[src/rtl/instruction_ram_loader_if.sv]
// Boot-load bus bundle: control from BIOS logic, HD read port, instruction-RAM write port.
// The loader is the master; the environment driving it (BIOS, memories) takes the slave side.
interface instruction_ram_loader_if #(
    parameter int ADDR_WIDTH = 10,
    parameter int DATA_WIDTH = 32
);
    logic                  start;
    logic [ADDR_WIDTH-1:0] hdBase;
    logic [ADDR_WIDTH-1:0] ramBase;
    logic [ADDR_WIDTH:0]   wordCount;
    logic [ADDR_WIDTH-1:0] hdAddress;
    logic                  hdRead;
    logic [DATA_WIDTH-1:0] hdData;
    logic [ADDR_WIDTH-1:0] iRAMAddress;
    logic [DATA_WIDTH-1:0] iRAMWriteData;
    logic                  iRAMWrite;
    logic                  busy;
    logic                  done;
    logic [DATA_WIDTH-1:0] checksum;

    modport master (
        input  start, hdBase, ramBase, wordCount, hdData,
        output hdAddress, hdRead, iRAMAddress, iRAMWriteData, iRAMWrite,
               busy, done, checksum
    );

    modport slave (
        output start, hdBase, ramBase, wordCount, hdData,
        input  hdAddress, hdRead, iRAMAddress, iRAMWriteData, iRAMWrite,
               busy, done, checksum
    );
endinterface

[src/rtl/instruction_ram_loader.sv]
// Copies a block of HD words into instruction RAM (read, wait, write per word) with an XOR checksum.
// Every output is a register loaded from the next-state logic, so strobes line up with the state they belong to.
module instruction_ram_loader #(
    parameter int ADDR_WIDTH = 10,
    parameter int DATA_WIDTH = 32
) (
    input logic                    clock,
    input logic                    reset,
    instruction_ram_loader_if.master bus
);
    typedef enum logic [2:0] {IDLE, READ, WAIT, WRITE, DONE} state_t;

    state_t                state, state_n;
    logic [ADDR_WIDTH-1:0] hd_base, hd_base_n;
    logic [ADDR_WIDTH-1:0] ram_base, ram_base_n;
    logic [ADDR_WIDTH:0]   count, count_n;
    logic [ADDR_WIDTH:0]   index, index_n;
    logic [ADDR_WIDTH-1:0] hd_addr, hd_addr_n;
    logic [ADDR_WIDTH-1:0] ram_addr, ram_addr_n;
    logic [DATA_WIDTH-1:0] wdata, wdata_n;
    logic [DATA_WIDTH-1:0] sum, sum_n;
    logic                  hd_read, hd_read_n;
    logic                  ram_write, ram_write_n;
    logic                  busy, busy_n;
    logic                  done, done_n;

    always_ff @(posedge clock or posedge reset) begin
        if (reset) begin
            state     <= IDLE;
            hd_base   <= '0;
            ram_base  <= '0;
            count     <= '0;
            index     <= '0;
            hd_addr   <= '0;
            ram_addr  <= '0;
            wdata     <= '0;
            sum       <= '0;
            hd_read   <= 1'b0;
            ram_write <= 1'b0;
            busy      <= 1'b0;
            done      <= 1'b0;
        end else begin
            state     <= state_n;
            hd_base   <= hd_base_n;
            ram_base  <= ram_base_n;
            count     <= count_n;
            index     <= index_n;
            hd_addr   <= hd_addr_n;
            ram_addr  <= ram_addr_n;
            wdata     <= wdata_n;
            sum       <= sum_n;
            hd_read   <= hd_read_n;
            ram_write <= ram_write_n;
            busy      <= busy_n;
            done      <= done_n;
        end
    end

    always_comb begin
        state_n     = state;
        hd_base_n   = hd_base;
        ram_base_n  = ram_base;
        count_n     = count;
        index_n     = index;
        hd_addr_n   = hd_addr;
        ram_addr_n  = ram_addr;
        wdata_n     = wdata;
        sum_n       = sum;
        hd_read_n   = 1'b0;
        ram_write_n = 1'b0;
        busy_n      = busy;
        done_n      = 1'b0;
        case (state)
            IDLE: begin
                if (bus.start) begin
                    hd_base_n  = bus.hdBase;
                    ram_base_n = bus.ramBase;
                    count_n    = bus.wordCount;
                    index_n    = '0;
                    sum_n      = '0;
                    busy_n     = 1'b1;
                    if (bus.wordCount == '0) begin
                        state_n = DONE;
                    end else begin
                        state_n   = READ;
                        hd_read_n = 1'b1;
                        hd_addr_n = bus.hdBase;
                    end
                end
            end
            READ: state_n = WAIT;
            WAIT: begin
                // hdData is valid now, one cycle after the read strobe
                state_n     = WRITE;
                ram_write_n = 1'b1;
                ram_addr_n  = ram_base + index[ADDR_WIDTH-1:0];
                wdata_n     = bus.hdData;
            end
            WRITE: begin
                sum_n   = sum ^ wdata;
                index_n = index + (ADDR_WIDTH+1)'(1);
                if (index_n == count) begin
                    state_n = DONE;
                end else begin
                    state_n   = READ;
                    hd_read_n = 1'b1;
                    hd_addr_n = hd_base + index_n[ADDR_WIDTH-1:0];
                end
            end
            DONE: begin
                // done is registered, so it shows in the first IDLE cycle
                state_n = IDLE;
                done_n  = 1'b1;
                busy_n  = 1'b0;
            end
            default: state_n = IDLE;
        endcase
    end

    assign bus.hdAddress     = hd_addr;
    assign bus.hdRead        = hd_read;
    assign bus.iRAMAddress   = ram_addr;
    assign bus.iRAMWriteData = wdata;
    assign bus.iRAMWrite     = ram_write;
    assign bus.busy          = busy;
    assign bus.done          = done;
    assign bus.checksum      = sum;
endmodule
[src/flat_wrapper.sv]
// flat-port wrapper written by rule: the top's interface ports become plain ports
module instruction_ram_loader_flat 
#(
    parameter int ADDR_WIDTH = 10,
    parameter int DATA_WIDTH = 32
)
  (clock, reset, bus_start, bus_hdBase, bus_ramBase, bus_wordCount, bus_hdData, bus_hdAddress, bus_hdRead, bus_iRAMAddress, bus_iRAMWriteData, bus_iRAMWrite, bus_busy, bus_done, bus_checksum);
  instruction_ram_loader_if #(.ADDR_WIDTH(ADDR_WIDTH), .DATA_WIDTH(DATA_WIDTH)) bus_i ();
  input logic clock;
  input logic reset;
  input wire logic [$bits(bus_i.start)-1:0] bus_start;
  input wire logic [$bits(bus_i.hdBase)-1:0] bus_hdBase;
  input wire logic [$bits(bus_i.ramBase)-1:0] bus_ramBase;
  input wire logic [$bits(bus_i.wordCount)-1:0] bus_wordCount;
  input wire logic [$bits(bus_i.hdData)-1:0] bus_hdData;
  output wire logic [$bits(bus_i.hdAddress)-1:0] bus_hdAddress;
  output wire logic [$bits(bus_i.hdRead)-1:0] bus_hdRead;
  output wire logic [$bits(bus_i.iRAMAddress)-1:0] bus_iRAMAddress;
  output wire logic [$bits(bus_i.iRAMWriteData)-1:0] bus_iRAMWriteData;
  output wire logic [$bits(bus_i.iRAMWrite)-1:0] bus_iRAMWrite;
  output wire logic [$bits(bus_i.busy)-1:0] bus_busy;
  output wire logic [$bits(bus_i.done)-1:0] bus_done;
  output wire logic [$bits(bus_i.checksum)-1:0] bus_checksum;
  assign bus_i.start = bus_start;
  assign bus_i.hdBase = bus_hdBase;
  assign bus_i.ramBase = bus_ramBase;
  assign bus_i.wordCount = bus_wordCount;
  assign bus_i.hdData = bus_hdData;
  assign bus_hdAddress = bus_i.hdAddress;
  assign bus_hdRead = bus_i.hdRead;
  assign bus_iRAMAddress = bus_i.iRAMAddress;
  assign bus_iRAMWriteData = bus_i.iRAMWriteData;
  assign bus_iRAMWrite = bus_i.iRAMWrite;
  assign bus_busy = bus_i.busy;
  assign bus_done = bus_i.done;
  assign bus_checksum = bus_i.checksum;
  instruction_ram_loader #(.ADDR_WIDTH(ADDR_WIDTH), .DATA_WIDTH(DATA_WIDTH)) u_core (.clock(clock), .reset(reset), .bus(bus_i));
endmodule
[config.mk]
export PLATFORM = ihp-sg13g2
export DESIGN_NAME = instruction_ram_loader_flat
export DESIGN_NICKNAME = d
export VERILOG_FILES = /design/src/rtl/instruction_ram_loader_if.sv /design/src/rtl/instruction_ram_loader.sv /design/src/flat_wrapper.sv
export SDC_FILE = /design/constraint.sdc
export NUM_CORES = 1
export LEC_CHECK = 0
export BUFFER_PORTS_ARGS = -buffer_cell sg13g2_buf_2
export CAP_MARGIN = 20
export CORE_ASPECT_RATIO = 1.5
export CORE_MARGIN = 24
export CORE_UTILIZATION = 57
export CTS_BUF_LIST = sg13g2_buf_4
export CTS_CLUSTER_DIAMETER = 200
export DETAILED_ROUTE_END_ITERATION = 10
export HOLD_SLACK_MARGIN = 0.1
export PLACE_DENSITY = 0.84
export RECOVER_POWER = 50
export SLEW_MARGIN = 20
export SYNTH_ARGS = -nofsm -noshare
export SYNTH_HDL_FRONTEND = slang
export SYNTH_SLANG_ARGS = --single-unit
[constraint.sdc]
create_clock -name clock -period 3.63 [get_ports clock]
set_input_delay 0.5445 -clock clock [delete_from_list [all_inputs] [get_ports clock]]
set_output_delay 0.5445 -clock clock [all_outputs]
set_load 0.05 [all_outputs]
[ihp-sg13g2_excerpts/config.mk]
# Excerpt of ihp-sg13g2/config.mk
# The design's config.mk overrides what is set with ?=.
export DONT_USE_CELLS += \
sg13g2_lgcp_1 \
sg13g2_sighold \
sg13g2_slgcp_1 \
sg13g2_dfrbp_2
export IO_PLACER_V ?= Metal2
export IO_PLACER_H ?= Metal3
export CORE_MARGIN ?= 17.5
export PLACE_DENSITY ?= 0.65
export MIN_ROUTING_LAYER    ?= Metal2
export MAX_ROUTING_LAYER    ?= Metal5
[ihp-sg13g2_excerpts/tech.lef]
# Excerpt of ihp-sg13g2/lef/sg13g2_tech.lef
LAYER Metal2
  TYPE ROUTING ;
  DIRECTION VERTICAL ;
  PITCH 0.48 ;
  WIDTH 0.20 ;
END Metal2
LAYER Metal3
  TYPE ROUTING ;
  DIRECTION HORIZONTAL ;
  PITCH 0.42 ;
  WIDTH 0.20 ;
END Metal3
LAYER Metal4
  TYPE ROUTING ;
  DIRECTION VERTICAL ;
  PITCH 0.48 ;
  WIDTH 0.20 ;
END Metal4
LAYER Metal5
  TYPE ROUTING ;
  DIRECTION HORIZONTAL ;
  PITCH 0.42 ;
  WIDTH 0.20 ;
END Metal5
# Excerpt of ihp-sg13g2/lef/sg13g2_stdcell.lef
SITE CoreSite
  CLASS CORE ;
  SIZE 0.48 BY 3.78 ;
END CoreSite
[ihp-sg13g2_excerpts/setRC.tcl]
# Excerpt of ihp-sg13g2/setRC.tcl
# kohm/um and pF/um, for estimates until the routed wires are extracted.
set_layer_rc -layer Metal2 -resistance 2.53519E-03 -capacitance 1.69121E-04
set_layer_rc -layer Metal3 -resistance 1.54329E-03 -capacitance 1.82832E-04
set_layer_rc -layer Metal4 -resistance 6.31424E-04 -capacitance 1.66454E-04
set_layer_rc -layer Metal5 -resistance 6.84051E-04 -capacitance 8.57431E-05
set_wire_rc -signal -resistance 2.07259E-03 -capacitance 1.73072E-04
set_wire_rc -clock -resistance 2.48603E-03 -capacitance 1.44812E-04
[ihp-sg13g2_excerpts/cells.lib]
/* An excerpt, not the whole library; the values are those that the flow read. It holds, for a
   selection of cell families, the type with the most total area after synthesis of the first run.
   Some cells of the worst setup path after synthesis of the first run are included. Some of that
   path's arcs have their delay table, with only the index points near the path's slews and loads.
   Where several tables fit an arc's edges, the slowest sets its delay; tables that set no delay on
   this path are left out. The other tables are samples, cut to their first index points. Everything
   else is left out. */
/* ihp-sg13g2/lib/sg13g2_stdcell_typ_1p20V_25C.lib */
library (sg13g2_stdcell_typ_1p20V_25C) {
  delay_model : table_lookup;
  capacitive_load_unit (1,pf);
  leakage_power_unit : "1pW";
  time_unit : "1ns";
  voltage_unit : "1V";
  input_threshold_pct_fall : 50;
  input_threshold_pct_rise : 50;
  nom_temperature : 25;
  nom_voltage : 1.2;
  output_threshold_pct_fall : 50;
  output_threshold_pct_rise : 50;
  slew_lower_threshold_pct_fall : 20;
  slew_lower_threshold_pct_rise : 20;
  slew_upper_threshold_pct_fall : 80;
  slew_upper_threshold_pct_rise : 80;
  operating_conditions (sg13g2_stdcell_typ_1p20V_25C) {
    process : 1;
    temperature : 25;
    voltage : 1.2;
  }
  power_lut_template (POWER_7x7ds1) {
    variable_1 : input_transition_time;
    variable_2 : total_output_net_capacitance;
  }
  lu_table_template (TIMING_DELAY_7x7ds1) {
    variable_1 : input_net_transition;
    variable_2 : total_output_net_capacitance;
  }
  power_lut_template (passive_POWER_7x1ds1) {
    variable_1 : input_transition_time;
  }
  cell (sg13g2_a21oi_2) {
    area : 14.5152;
    pin (Y) {
      direction : "output";
      function : "!((A1*A2)+B1)";
      timing () {
        related_pin : "A1";
        timing_sense : negative_unate;
        timing_type : combinational;
        cell_rise (TIMING_DELAY_7x7ds1) {
          index_1 ("0.0966, 0.174, 0.3294");
          index_2 ("0.001, 0.0468");
          values ( \
            "0.0672979, 0.210893", \
            "0.0802396, 0.238021", \
            "0.0951889, 0.285704" \
          );
        }
      }
    }
    pin (A1) {
      direction : "input";
      capacitance : 0.00581304;
      rise_capacitance : 0.00575811;
      fall_capacitance : 0.00586796;
    }
    pin (A2) {
      direction : "input";
      capacitance : 0.00608028;
      rise_capacitance : 0.00617136;
      fall_capacitance : 0.0059892;
    }
    pin (B1) {
      direction : "input";
      capacitance : 0.00564011;
      rise_capacitance : 0.00578165;
      fall_capacitance : 0.00549856;
    }
  }
  cell (sg13g2_buf_4) {
    area : 14.5152;
    pin (X) {
      direction : "output";
      function : "A";
      timing () {
        related_pin : "A";
        timing_sense : positive_unate;
        timing_type : combinational;
        cell_fall (TIMING_DELAY_7x7ds1) {
          index_1 ("0.0186, 0.0966, 0.174");
          index_2 ("0.001, 0.0936");
          values ( \
            "0.0624446, 0.126646", \
            "0.0998451, 0.165055", \
            "0.124525, 0.191821" \
          );
        }
      }
    }
    pin (A) {
      direction : "input";
      capacitance : 0.00370215;
      rise_capacitance : 0.0038592;
      fall_capacitance : 0.00354511;
    }
  }
  cell (sg13g2_dfrbpq_1) {
    area : 48.9888;
    cell_leakage_power : 510.516;
    pin (Q) {
      direction : "output";
      function : "IQ";
    }
    pin (CLK) {
      direction : "input";
      capacitance : 0.00276968;
      rise_capacitance : 0.00296935;
      fall_capacitance : 0.00253673;
      internal_power () {
        rise_power (passive_POWER_7x1ds1) {
          index_1 ("0.0186, 0.0966, 0.174");
          values ( \
            "0.0110468, 0.0106605, 0.0106869" \
          );
        }
      }
    }
    pin (D) {
      direction : "input";
      capacitance : 0.00141962;
      rise_capacitance : 0.00140953;
      fall_capacitance : 0.00142972;
    }
    pin (RESET_B) {
      direction : "input";
      capacitance : 0.00508666;
      rise_capacitance : 0.00509659;
      fall_capacitance : 0.00507838;
    }
    ff (IQ,IQN) {
      clear : "RESET_B'";
      clocked_on : "CLK";
      next_state : "D";
    }
  }
  cell (sg13g2_mux2_1) {
    area : 18.144;
    cell_leakage_power : 246.339;
    pin (X) {
      direction : "output";
      function : "(!S*A0)+(S*A1)";
      timing () {
        related_pin : "S";
        timing_sense : negative_unate;
        timing_type : combinational;
        when : "(A0 * !A1)";
        cell_fall (TIMING_DELAY_7x7ds1) {
          index_1 ("0.0186, 0.0966, 0.174");
          index_2 ("0.001, 0.0234, 0.039");
          values ( \
            "0.138607, 0.204684, 0.240811", \
            "0.171992, 0.237997, 0.274246", \
            "0.193266, 0.259153, 0.295551" \
          );
        }
      }
      internal_power () {
        related_pin : "S";
        rise_power (POWER_7x7ds1) {
          index_1 ("0.0186, 0.0966");
          index_2 ("0.001, 0.0234, 0.039");
          values ( \
            "0.00907677, 0.00945737, 0.00948487", \
            "0.00898543, 0.00934673, 0.00940513" \
          );
        }
      }
    }
    pin (A0) {
      direction : "input";
      capacitance : 0.00278055;
      rise_capacitance : 0.00282301;
      fall_capacitance : 0.00273808;
    }
    pin (A1) {
      direction : "input";
      capacitance : 0.00288461;
      rise_capacitance : 0.0029269;
      fall_capacitance : 0.00284232;
    }
    pin (S) {
      direction : "input";
      capacitance : 0.00505031;
      rise_capacitance : 0.00509659;
      fall_capacitance : 0.00500403;
    }
  }
  cell (sg13g2_nand2_1) {
    area : 7.2576;
    cell_leakage_power : 81.2456;
    pin (Y) {
      direction : "output";
      function : "!(A*B)";
    }
    pin (A) {
      direction : "input";
      capacitance : 0.00288593;
      rise_capacitance : 0.00292764;
      fall_capacitance : 0.00284422;
    }
    pin (B) {
      direction : "input";
      capacitance : 0.00297812;
      rise_capacitance : 0.00309603;
      fall_capacitance : 0.0028602;
    }
  }
  cell (sg13g2_nand3_1) {
    area : 9.072;
    pin (Y) {
      direction : "output";
      function : "!(A*B*C)";
      timing () {
        related_pin : "C";
        timing_sense : negative_unate;
        timing_type : combinational;
        cell_fall (TIMING_DELAY_7x7ds1) {
          index_1 ("0.0186, 0.0966");
          index_2 ("0.001, 0.0234, 0.039");
          values ( \
            "0.0571511, 0.192513, 0.285443", \
            "0.0828929, 0.223763, 0.317191" \
          );
        }
      }
    }
    pin (A) {
      direction : "input";
      capacitance : 0.00287977;
      rise_capacitance : 0.00291574;
      fall_capacitance : 0.0028438;
    }
    pin (B) {
      direction : "input";
      capacitance : 0.00300949;
      rise_capacitance : 0.00311491;
      fall_capacitance : 0.00290407;
    }
    pin (C) {
      direction : "input";
      capacitance : 0.00297917;
      rise_capacitance : 0.00310025;
      fall_capacitance : 0.00285809;
    }
  }
  cell (sg13g2_o21ai_1) {
    area : 9.072;
    cell_leakage_power : 126.64;
    pin (Y) {
      direction : "output";
      function : "!((A1+A2)*B1)";
    }
    pin (A1) {
      direction : "input";
      capacitance : 0.00337155;
      rise_capacitance : 0.00346418;
      fall_capacitance : 0.00327892;
    }
    pin (A2) {
      direction : "input";
      capacitance : 0.0033406;
      rise_capacitance : 0.00352754;
      fall_capacitance : 0.00315366;
    }
    pin (B1) {
      direction : "input";
      capacitance : 0.00320963;
      rise_capacitance : 0.00329962;
      fall_capacitance : 0.00311964;
    }
  }
  cell (sg13g2_or2_1) {
    area : 9.072;
    pin (X) {
      direction : "output";
      function : "(A+B)";
      timing () {
        related_pin : "B";
        timing_sense : positive_unate;
        timing_type : combinational;
        cell_rise (TIMING_DELAY_7x7ds1) {
          index_1 ("0.0186, 0.0966, 0.174");
          index_2 ("0.001, 0.0234");
          values ( \
            "0.0521907, 0.117816", \
            "0.0863646, 0.152687", \
            "0.107793, 0.174958" \
          );
        }
      }
    }
    pin (A) {
      direction : "input";
      capacitance : 0.00246875;
      rise_capacitance : 0.0024593;
      fall_capacitance : 0.00247819;
    }
    pin (B) {
      direction : "input";
      capacitance : 0.00229712;
      rise_capacitance : 0.00234896;
      fall_capacitance : 0.00224527;
    }
  }
  cell (sg13g2_xnor2_1) {
    area : 14.5152;
    cell_leakage_power : 194.767;
    pin (Y) {
      direction : "output";
      function : "!(A^B)";
      timing () {
        related_pin : "B";
        timing_sense : non_unate;
        timing_type : combinational;
        cell_rise (TIMING_DELAY_7x7ds1) {
          index_1 ("0.0966, 0.174, 0.3294, 0.6408");
          index_2 ("0.001, 0.0234");
          values ( \
            "0.0754391, 0.216223", \
            "0.0931871, 0.250497", \
            "0.117208, 0.310498", \
            "0.149833, 0.402467" \
          );
        }
      }
    }
    pin (A) {
      direction : "input";
      capacitance : 0.00562179;
      rise_capacitance : 0.00565498;
      fall_capacitance : 0.0055886;
    }
    pin (B) {
      direction : "input";
      capacitance : 0.00508831;
      rise_capacitance : 0.00510961;
      fall_capacitance : 0.00506701;
    }
  }
}
== Word-level counts from Yosys, hierarchy flattened ==
Cells that the tools add are included.

* Register bits: 133
* Input bits: 66
* Word-level logic and storage cells: 53
* Output and inout bits: 88

* Equality and inequality tests: 8
* Reductions and logical operators: 8
* Add/sub/neg operators: 3
* Bitwise gates (word level): 1
* Multiplexer cells: 20

{| class="wikitable"
|+ Operators with widths
! cell !! number
|-
| $pmux 32 s2 || 1
|-
| $mux 32 || 1
|-
| $xor 32x32->32 || 1
|-
| $mux 10 || 3
|-
| $pmux 11 s2 || 1
|-
| $add 10x10->10 || 2
|-
| $pmux 10 s2 || 1
|-
| $pmux 3 s4 || 1
|-
| $add 11x1->11 const B || 1
|-
| $eq 11x11->1 || 1
|-
| $logic_not 11->1 || 1
|-
| $mux 11 || 1
|-
| $mux 3 || 3
|-
| $eq 3x2->1 const B || 2
|-
| $mux 1 || 6
|-
| $ne 2x2->1 const B || 3
|-
| $reduce_and 2->1 || 3
|-
| $pmux 1 s2 || 2
|-
| $reduce_and 4->1 || 1
|-
| $reduce_bool 2->1 || 2
|-
| $eq 3x1->1 const B || 1
|-
| $eq 3x3->1 const B || 1
|-
| $logic_not 3->1 || 1
|}

== Logic depth before layout (Yosys ltp) ==
Gate-level depths: netlist of the first run.

* Depth in word-level cells: 4
* Mapped depth: 12
* Gate-level depth less buffers: 9

== Least setup slack after synthesis of the first run ==
Ideal clock, no wire load.

* Path kind: register -> register
* Start point: register u_core.index[0]
* End point: register u_core.hd_addr[0], in the netlist u_core.bus.hdAddress[0]
* Data required time: 3.507 ns
* Data arrival time: 1.630 ns
* Setup time: 0.123 ns
* Clock period less this slack: 1.754 ns
* Path slack: 1.876 ns
* Stages on the path, launching flop included: 13
* Path buffers: 3
* Path through: dfrbpq_1 > buf_8 > nand3_1 > buf_4 > nor4_2 > xnor2_1 > mux2_1 > a21o_2 > nand4_1 > a21oi_2 > or2_1 > buf_8 > mux2_1

* Word-level cells in the longest chain between the ends: 4

{| class="wikitable"
|+ RTL lines
! item !! line !! text
|-
| start: declaration || instruction_ram_loader.sv:17 || <nowiki>logic [ADDR_WIDTH:0] index, index_n;</nowiki>
|-
| start signal: assignment || instruction_ram_loader.sv:47 || <nowiki>index <= index_n;</nowiki>
|-
| $add 11x1->11 * || instruction_ram_loader.sv:101 || <nowiki>index_n = index + (ADDR_WIDTH+1)'(1);</nowiki>
|-
| $add 10x10->10 / $eq 11x11->1 (equally long branches) || instruction_ram_loader.sv:107, instruction_ram_loader.sv:102 ||
|-
| $mux 10 / $ne 2x2->1 (equally long branches) || - ||
|-
| $pmux 10 s2 / $reduce_and 4->1 (equally long branches) || - ||
|-
| end signal: assignment || instruction_ram_loader.sv:48 || <nowiki>hd_addr <= hd_addr_n;</nowiki>
|-
| end: declaration || instruction_ram_loader.sv:18 || <nowiki>logic [ADDR_WIDTH-1:0] hd_addr, hd_addr_n;</nowiki>
|}

Every way passes the cells marked *; elsewhere a longest branch is shown, timed or not. The select of a mux whose other input is x is not followed.
A chain may end at the register's enable or synchronous reset.

== Worst setup path after layout of the first run ==
* Start point: register u_core.index[0]
* End point: register u_core.hd_addr[6], in the netlist u_core.bus.hdAddress[6]

The elaborated chain is that of the path after synthesis.

== Use of the excerpt's cells after synthesis of the first run ==
{| class="wikitable"
|+ Instances and area
! cell !! number !! total area (µm²)
|-
| dfrbpq_1 || 133 || 6515.5
|-
| mux2_1 || 69 || 1251.9
|-
| o21ai_1 || 120 || 1088.6
|-
| xnor2_1 || 39 || 566.1
|-
| nand2_1 || 73 || 529.8
|-
| nand3_1 || 18 || 163.3
|-
| or2_1 || 9 || 81.6
|-
| a21oi_2 || 1 || 14.5
|-
| buf_4 || 1 || 14.5
|-
| types not in the excerpt (24) || 247 || 2309.3
|-
| total || 710 || 12535.3
|}

== Worst setup path after synthesis of the first run, arc by arc ==
Ideal clock, no wire load.

* Path kind: register -> register
* Launch clock arrival: 0.0000 ns

{| class="wikitable"
|+ Arc by arc
! cell !! pins !! edge in and out !! input transition (ns) !! output load (pF) !! arc delay (ns)
|-
| dfrbpq_1 || CLK -> Q || rise -> rise || 0.0000 || 0.0087 || 0.1698
|-
| buf_8 || A -> X || rise -> rise || 0.0467 || 0.0286 || 0.0804
|-
| nand3_1 || C -> Y || rise -> fall || 0.0289 || 0.0036 || 0.0760
|-
| buf_4 || A -> X || fall -> fall || 0.0553 || 0.0294 || 0.0999
|-
| nor4_2 || C -> Y || fall -> rise || 0.0381 || 0.0279 || 0.2596
|-
| xnor2_1 || B -> Y || rise -> rise || 0.2970 || 0.0080 || 0.1706
|-
| mux2_1 || A1 -> X || rise -> rise || 0.1388 || 0.0029 || 0.1253
|-
| a21o_2 || A1 -> X || rise -> rise || 0.0366 || 0.0087 || 0.1082
|-
| nand4_1 || B -> Y || rise -> fall || 0.0370 || 0.0059 || 0.1163
|-
| a21oi_2 || A1 -> Y || fall -> rise || 0.1058 || 0.0094 || 0.0955
|-
| or2_1 || B -> X || rise -> rise || 0.0655 || 0.0087 || 0.0955
|-
| buf_8 || A -> X || rise -> rise || 0.0485 || 0.0416 || 0.0864
|-
| mux2_1 || S -> X || rise -> fall || 0.0352 || 0.0014 || 0.1470
|}

* Data arrival time: 1.6303 ns
* Data required time: 3.5066 ns
* Path slack: 1.8763 ns

==> out/results.txt, run 1 <==
The type of origin of the critical path is a register. Before CTS, the worst setup slack after placement is 1.36 ns. The fraction of power consumed by the clock network came out at 27.4%. The highest net fanout along the worst path is 8, and the row count is 47. The total of hold buffers inserted after clock tree synthesis is 0, and the overall global routing resource usage is 9.55%. The endpoint arrival time on the critical path is 2.58 ns. Summed over all layers, the global routing overflow is 0. The period utilization came out at 64.0%.

End point of the critical path: u_core.bus.hdAddress[6]$_DFFE_PP0P_. After synthesis the cells add up to 12500 um2. The worst register-to-register path has a depth of 11. Across all register-to-register paths, the minimum setup slack is 1.31 ns. The type of the setup path with the least slack is register to register. The fraction of layout instances using a drive strength above 1 is 17.3%. The worst min-delay path class was register to register. The tools report the root cell of the clock tree as sg13g2_buf_4. In this run the remaining antenna-violating nets after routing total 0. The signal on the critical path passes through buf_1 -> nand3_1 -> nor4_2 -> xnor2_1 -> mux2_1 -> a21o_2 -> nand4_1 -> a21oi_2 -> or2_1 -> buf_1 -> mux2_1.

The effective utilization at floorplan is 58.3%, and the number of max-fanout violations in the final report is 1. Measured on the finished design, the core utilization comes to 68.0%. For the slack of the critical path, the log shows 1.31 ns. The area inside the core boundary was 21500 um2; the die width was 169 um.

Setup repair after global routing left no endpoint under its margin. Ranked by total cell area, the synthesized netlist is headed by sg13g2_dfrbpq_1, sg13g2_mux2_1, sg13g2_o21ai_1. TritonCTS built the clock tree. The worst path in the final design needs a cycle of 2.32 ns, including I/O delays and setup. The total count of max-transition violations in the final report came out at 0. Combinational logic is responsible for 8.0% of the overall power.

Summing internal, switching and leakage power gives 3180 uW. The number of antenna violations at the first check in global routing was 0; the HPWL after detailed placement was 22100 um. The design received a total of 0 well taps at floorplan. No sink is reached through more buffers than the 3 on the longest clock path. The run gives 27300 um as the wire length reported by the detailed router. Setup violations remaining at the end of the flow were counted as 0. Capturing element type of the critical path: a register. The number of nets in the synthesized netlist was 776; the maximum achievable frequency was 430 MHz. The number of vias per cell after detailed routing is 6.43, and the average wire per standard cell is 29.2 um. The data required time of the critical path is 3.89 ns. The floorplan step set the die height to 230 um.

The post-route DRC violation count was 0. The area added between synthesis and finish works out to 16.5%. Input and output buffers added on the ports amount to 153. The run gives 33 as the unique cell type count in the Yosys netlist.

sg13g2_dfrbpq_1 takes more of the synthesized area than any other cell. The logs give 0 for the max capacitance violation total and 602 uW for the net switching power. In this run, the number of DRC markers left after iteration 0 of detailed routing was 425. The logs give 17 for the pin count of the biggest net entering global routing and 133 for the count of clock tree sinks. The first global-routing pass estimated 42400 um of wire. The antenna diode count was 0. The worst register-to-register path begins at u_core.index[0]$_DFFE_PP0P_. In the final timing run, aggregate negative setup slack is 0 ns. The flow ran to the end, but the final reports show violations. For this run, the post-layout net count is 999. The clock-pin transition on the worst setup and hold timing paths is 0.03 ns. The checks that failed: max-fanout violations. In this run the worst setup path begins at u_core.index[0]$_DFFE_PP0P_. Post-CTS timing repair inserted 0 buffers for setup.

The net switching share of the total power is 18.9%, and the maximum clock skew at final layout is 0.0141 ns. Across all hold checks on the routed design, the worst slack comes to 0.293 ns. Among all flip-flop cells after synthesis, the most frequent one is sg13g2_dfrbpq_1.

The global placer's final weighted congestion is 0.590, and the combined buffer and inverter count along the critical path is 2. Fraction of the yosys area taken by sequential cells: 52.0%. The number of iterations in the first detailed-routing pass was 5. Clock latency on the worst-skew pair, taken at its later pin, is 0.39 ns. Ranked by instance count, the synthesized netlist is headed by sg13g2_dfrbpq_1, sg13g2_o21ai_1, sg13g2_nand2_1. The run gives 38800 um2 as the total die area. sg13g2_dfrbpq_1 is the most common cell in the netlist. For the quantity of gates resized following cts, the log shows 0. The synthesized area per cell is 17.7 um2, and the maximum vdd ir drop is 1890 uV.

Buffers inserted during clock tree synthesis total 49. The worst-path cell with the longest stage delay was sg13g2_nor4_2. The run gives 0 as the final hold violation count.

Summed over all cells, the static leakage comes to 0.518 uW. The kind of cell with the highest combined delay along the critical path is simple AND/OR/NAND/NOR gates. Dividing total power by cell area gives a power density of 218 nW/um2. Cell internal power dissipation: 2580 uW. The endpoint identified for the worst register-to-register timing path is u_core.bus.hdAddress[6]$_DFFE_PP0P_. Counting every instance in the synthesized netlist gives 710. The number of flip-flops and latches in the synthesized netlist is 133.

The number of warnings reported in the yosys synthesis log was 1. For the sequential fraction of design power, the log shows 64.5%. CTS built an H-tree with a depth of 5. For the pin with the worst max-slew slack, the measured transition is 0.368 ns. The tools report the number of global-route vias before repair as 6048. Detailed routing inserted a total of 6019 vias. The number of top-level design ports came out at 154.

Measured against its own limit, the worst slew margin works out to 85.3%. The top cell type by area accounts for 52.0% of the synthesized area. Counting buffers and inverters, the worst setup path is 11 cells deep. The largest single stage delay on the critical path is 0.35 ns.
[worst reg2reg max path, stage delays in order, from the launching register on]
cell	delay (ns)
sg13g2_dfrbpq_1	0.24
sg13g2_buf_1	0.18
sg13g2_nand3_1	0.17
sg13g2_nor4_2	0.35
sg13g2_xnor2_1	0.21
sg13g2_mux2_1	0.14
sg13g2_a21o_2	0.12
sg13g2_nand4_1	0.18
sg13g2_a21oi_2	0.13
sg13g2_or2_1	0.10
sg13g2_buf_1	0.20
sg13g2_mux2_1	0.21
[flip-flops by register name, summed over array words and instances, names as in the netlist]
signal and count:
u_core.bus.checksum 32, u_core.bus.iRAMWriteData 32, u_core.count 11, u_core.index 11, u_core.bus.hdAddress 10, u_core.bus.iRAMAddress 10
u_core.hd_base 10, u_core.ram_base 10, u_core.state 3, u_core.bus.busy 1, u_core.bus.done 1, u_core.bus.hdRead 1
u_core.bus.iRAMWrite 1
[cells by family after synthesis]
family          count (synthesis)  share of synthesized area, %
flops                         133                          52.0
simple gates                  222                          14.9
buf+inv                        71                          4.76
compound gates                169                          13.1
xor+xnor                       46                          5.33
mux                            69                          9.99
[worst min-delay path by stage]
stage / start / end / slack [ns] / cells past startpoint
floorplan: u_core.hd_base[9]$_DFFE_PP0P_ / u_core.hd_base[9]$_DFFE_PP0P_ / 0.30 / 1
global placement: u_core.bus.iRAMAddress[0]$_DFFE_PP0P_ / u_core.bus.iRAMAddress[0]$_DFFE_PP0P_ / 0.27 / 2
detailed placement: u_core.bus.iRAMAddress[4]$_DFFE_PP0P_ / u_core.bus.iRAMAddress[4]$_DFFE_PP0P_ / 0.29 / 2
CTS: u_core.bus.iRAMAddress[0]$_DFFE_PP0P_ / u_core.bus.iRAMAddress[0]$_DFFE_PP0P_ / 0.30 / 2
global route: bus_ramBase[4] / u_core.ram_base[4]$_DFFE_PP0P_ / 0.30 / 3
finish: u_core.bus.iRAMAddress[4]$_DFFE_PP0P_ / u_core.bus.iRAMAddress[4]$_DFFE_PP0P_ / 0.29 / 2
[metrics by stage]
stage	instances	cell area [um2]
4_1_cts	936	14700
3_5_place_dp	882	13900
3_3_place_gp	882	13900
6_report	936	14600
2_1_floorplan	710	12500
5_1_grt	936	14600
[per-layer routing]
layer | up-vias | routed length (um) | global-route usage, %
Metal5 | - | 6 | 0
Metal4 | 2 | 1660 | 0.665
Metal3 | 242 | 11400 | 13.5
Metal2 | 2763 | 14300 | 25.5
Metal1 | 3012 | - | -
[power groups by stage]
stage               logic [uW]  clock network (uW)  registers (uW)
global placement           257                   0            2070
finish                     255                 873            2050
floorplan                 43.9                   0            2190
global route               272                 958            2060
detailed placement         264                   0            2070
CTS                        264                 881            2050
[area by class of cell]
cell class / count / area (um2)
fillers: 1021 / 6890
flip-flops and latches: 133 / 6520
multi-input cells: 506 / 5420
repair buffers: 224 / 1820
clock buffers: 49 / 711
inverters: 19 / 105
clock inverters: 5 / 27.2
[placed cells by master (no fill, tap or decap)]
| cell | n |
|---|---|
| sg13g2_nor4_2 | 2 |
| sg13g2_nor2b_1 | 2 |
| sg13g2_nand2b_1 | 3 |
| sg13g2_nor2_1 | 66 |
| sg13g2_and2_1 | 9 |
| sg13g2_mux2_1 | 69 |
| sg13g2_nand3b_1 | 2 |
| sg13g2_nand3_1 | 18 |
| sg13g2_or2_1 | 9 |
| sg13g2_a221oi_1 | 6 |
| sg13g2_nand4_1 | 5 |
| sg13g2_inv_2 | 1 |
| sg13g2_inv_1 | 23 |
| sg13g2_xnor2_1 | 39 |
| sg13g2_buf_2 | 108 |
| sg13g2_o21ai_1 | 120 |
| sg13g2_or4_1 | 1 |
| sg13g2_and3_1 | 5 |
| sg13g2_a21oi_1 | 18 |
| sg13g2_a21oi_2 | 1 |
| sg13g2_buf_4 | 49 |
| sg13g2_or3_1 | 4 |
| sg13g2_nand2_1 | 73 |
| sg13g2_dfrbpq_1 | 133 |
| sg13g2_nor3_1 | 15 |
| sg13g2_and4_1 | 2 |
| sg13g2_buf_1 | 116 |
| sg13g2_a22oi_1 | 11 |
| sg13g2_nor4_1 | 6 |
| sg13g2_a21o_2 | 1 |
| sg13g2_xor2_1 | 7 |
| sg13g2_a21o_1 | 12 |
No activity file was read; power rests on OpenSTA's default activity.
==> inputs of run 2 (changes only) <==
Settings changed: ABC_AREA set to 1, CORE_UTILIZATION 57 to 50, PLACE_DENSITY 0.84 to 0.79.
Clock period 3.63 ns to 2 ns, I/O delays scaled along.
==> run 2 against run 1 <==
Compared with the run above: the run still ends with max-fanout violations unresolved; first-iteration DRC count fell by 32%; global-route usage fell by 1.2 points; worst setup slack got worse by 1.2 ns; clock skew increased by 0.00051 ns; critical path depth increased by 2; synthesized area fell by 8.3%; wire length down 2.1%; final cell count unchanged; critical endpoint is now u_core.bus.hdAddress[3]$_DFFE_PP0P_; largest cell class unchanged; highest routed layer is now Metal4.
==> out/results.txt, run 2 <==
The clock reaches the later pin of the worst-skew pair after 0.39 ns. For this block, the routed nets add up to 26700 um of wire. The net switching share of the total power came out at 36.5%.

The capturing element type of the critical path was a register. Area added between synthesis and finish: 29.6%. After detailed routing, the number of remaining DRC violations is 0. In the final timing run, aggregate negative setup slack is 0 ns. At the end of the flow, the number of nets in the layout was 999.

The first detailed-routing pass ran for 4 iterations. Clock-pin slew was measured on the worst setup and hold paths at 0.04 ns. In the post-synthesis netlist, the biggest area contributors are sg13g2_dfrbpq_1, sg13g2_mux2_1, sg13g2_xnor2_1. The average wire per standard cell came out at 28.6 um. The cell sitting at the root of the clock tree is a sg13g2_buf_4.

Data arrives at the worst endpoint at 2.12 ns. The number of max-fanout violations in the final report came out at 1. The logs give 0.591 uW for the cell leakage power and 154 for the number of top-level design ports.

The maximum clock skew at final layout is 0.0147 ns. In this run the register-to-register setup slack is 0.12 ns. The logs give 0.563 for the global placer's final weighted congestion and 0 for the count of nets left with antenna violations after detail routing.

The die is 234 um tall. The synthesized area per cell is 18.7 um2, and the effective utilization at floorplan is 51.4%. The final reports fail on max-fanout violations. Measured along the x axis, the die boundary spans 172 um.

Overall global routing resource usage: 8.40%. Counting distinct cell types in the post-synthesis netlist gives 26. The worst hold path cell count is 2. The synthesized netlist devotes 13.4% of its cell area to simple gates. After synthesis the netlist holds a flip-flop and latch count of 133.

The number of antenna violations at the first check in global routing was 0. The run gives 0 as the total count of max-transition violations in the final report. Based on the critical path, the design can be clocked at up to 531 MHz. For the net switching power, the log shows 4820 uW.

The number of instances in the synthesized netlist is 616, and the area of the mapped netlist is 11500 um2. The tools report the data required time of the critical path as 2.24 ns. The run finished, with violations left. The die covers 40200 um2. The number of input and output port buffers inserted was 153. The largest family of logic cells by synthesized area was simple AND/OR/NAND/NOR gates. The most used flip-flop cell after synthesis is sg13g2_dfrbpq_1. The worst setup path is of the register to register kind.

Fraction of layout instances using a drive strength above 1: 20.0%. The worst min-delay path class was input pin to register. Summed over all nets, the half-perimeter wirelength after detailed placement is 18900 um. Across the VDD grid, the largest voltage drop is 13300 uV. The logs give 1 for the number of warnings reported in the yosys synthesis log and 38100 um for the wire length of the first global-routing pass. For this run, the register share of the synthesized area comes to 56.6%. The Metal2 track demand over resource is 21.6%, and the sequential fraction of design power is 45.8%. The tool flagged a number of max-cap violations equal to 0. TritonCTS built the clock tree.

The worst-path cell with the longest stage delay was sg13g2_dfrbpq_1. The repair_antennas step left the layout with diodes totalling 0. In this run the biggest area consumer among cell types represents 56.6% of the synthesized area. The most instantiated library cell after synthesis was sg13g2_dfrbpq_1. The critical path goes through nand3_1 -> nor2_2 -> nand4_1 -> nor2_2 -> nand3_1 -> xor2_1 -> xor2_1 -> nand3_1 -> nand3_1 -> buf_4 -> buf_8 -> nand2_1 -> o21ai_1.

The number of nets in the synthesized netlist is 682. Entering global routing, the biggest net connects 17 pins. Setup repair after global routing could not meet its margin everywhere. In the routed layout, each cell is associated on average with a via count of 5.79. The H-tree generated during clock tree synthesis spans 5 levels.

The top cell types in the final layout, fill and taps aside, are sg13g2_dfrbpq_1, sg13g2_buf_2, sg13g2_nand2_1, sg13g2_buf_1, sg13g2_xnor2_1. The tree built by TritonCTS fans out to 133 sinks. Largest stage delay on the critical path: 0.19 ns. The tapcell count is 0. By count the netlist is led by sg13g2_dfrbpq_1, sg13g2_nand2_1, sg13g2_xnor2_1. The tools report the part of the power in combinational logic as 41.9%.

The number of global-route vias before repair is 5354. The fraction of power consumed by the clock network is 12.3%. For the global-route Metal4 utilization, the log shows 0%. The tools report the row count as 48. The cell count of the worst reg-to-reg path is 13. For the pin with the worst max-slew slack, the measured transition is 0.260 ns.

The headroom to the max-slew limit came out at 89.6%. The buffer levels on the longest clock path is 3, and the total congestion overflow is 0. The most common cell after layout, fill and taps aside was sg13g2_dfrbpq_1. Of all cell types, the one taking the most synthesized area is sg13g2_dfrbpq_1.

STA classifies the critical path startpoint as a register. Along the worst path, the maximum fanout reaches 8. The worst flop-to-flop path endpoint is u_core.bus.hdAddress[3]$_DFFE_PP0P_.

Multiplexer cells account for 8.36% of the synthesized area. The layer with the highest usage was Metal2. Dividing the final minimum period by the clock period gives 94.2%.

For this run, global-route usage on Metal3 was measured as 12.8%. The tools report the number of CTS-inserted buffers as 49. The run gives 22400 um2 as the area inside the core boundary. In this run the worst setup path terminates at u_core.bus.hdAddress[3]$_DFFE_PP0P_. The tools report the final hold violation count as 0. The detailed router finished its first iteration with 291 violations. The run gives 0 as the count of endpoints failing setup in the final report. By instance count, the cell type seen most on the critical path is sg13g2_nand3_1.

After routing the design area is 14900 um2. Summing over every cut layer, the via total after detailed routing is 5423. For the post-detailed-placement cell area, the log shows 13100 um2.

The synthesized netlist devotes 9.84% of its cell area to XOR and XNOR gates. For the number of cells in the finished layout apart from fillers, the log shows 936. The complex-gate fraction of the synthesized area is 7.43%, and the total power divided by cell area is 887 nW/um2. The time the final worst path needs with I/O delays and setup was 1.88 ns. Reg-to-reg startpoint: u_core.index[1]$_DFFE_PP0P_. The internal portion of the total power is 8400 uW. Timing startpoint of the critical path: u_core.index[1]$_DFFE_PP0P_.

The count of placed standard cells including taps is 812.
-- run 2: cell families (layout without fill, tap and decap cells) --
logic type | count (synthesis) | in the layout
buffers and inverters | 60 | 380
AOI/OAI and AO/OA | 92 | 92
xor gates and xnor gates | 78 | 78
DFF | 133 | 133
and+or+nand+nor | 200 | 200
muxes | 53 | 53
-- run 2: critical path, delay by kind of cell (launching register included) --
kind	cells	cell delay [ns]
XOR/XNOR	2	0.32
AO/OA/AOI/OAI	1	0.06
buffers and inverters	2	0.23
AND/OR/NAND/NOR	8	0.93
flip-flops	1	0.19
-- run 2: power groups by stage --
stage | Combinational (uW) | Sequential [uW] | Clock, uW
after floorplan | 2690 | 7240 | 0
after global placement | 5160 | 6010 | 0
after detailed placement | 5300 | 6060 | 0
after CTS | 5410 | 6030 | 1620
after global routing | 5970 | 6150 | 1770
final | 5540 | 6050 | 1630
-- run 2: cell type report --
class                   instances  area [um2]
fillers                       995        7480
flip-flops and latches        133        6520
multi-input cells             423        4510
repair buffers                295        2970
clock buffers                  49         711
inverters                      31         169
clock inverters                 5        27.2
-- run 2: worst min path at each step --
| stage | start | to |
|---|---|---|
| 5_1_grt | bus_ramBase[7] | u_core.ram_base[7]$_DFFE_PP0P_ |
| 2_1_floorplan | u_core.index[10]$_DFFE_PP0P_ | u_core.index[10]$_DFFE_PP0P_ |
| 4_1_cts | bus_hdData[2] | u_core.bus.iRAMWriteData[2]$_DFFE_PP0P_ |
| 3_5_place_dp | u_core.bus.hdAddress[6]$_DFFE_PP0P_ | u_core.bus.hdAddress[6]$_DFFE_PP0P_ |
| 6_report | bus_hdData[0] | u_core.bus.iRAMWriteData[0]$_DFFE_PP0P_ |
| 3_3_place_gp | u_core.bus.hdAddress[2]$_DFFE_PP0P_ | u_core.bus.hdAddress[2]$_DFFE_PP0P_ |
-- run 2: stage by stage --
stage / hold slack, ns / worst slack [ns] / power, uW / utilization [%]
6_report: 0.131 / 0.116 / 13200 / 66.6
5_1_grt: 0.101 / -0.0524 / 13900 / 66.6
4_1_cts: 0.101 / 0.114 / 13100 / 64.1
3_5_place_dp: 0.282 / -0.00143 / 11400 / 58.5
3_3_place_gp: 0.277 / 0.127 / 11200 / 58.5
2_1_floorplan: 0.278 / 0.230 / 9930 / -
-- run 2: layer usage --
metal,wire length [um],vias to the layer above,share of wire [%]
Metal5,0,-,0
Metal4,402,0,1.5
Metal2,14900,2576,56
Metal3,11500,97,43
Metal1,-,2750,-
-- run 2: what timing repair did --
action | CTS | global route
hold buffers | 30 | 30
endpoints found under the hold margin | 30 | 30
pin swaps | 0 | 7
gates resized for setup | 0 | 13
endpoints found under the setup margin | 1 | 10
gates cloned | 0 | 0
setup buffers | 2 | 8
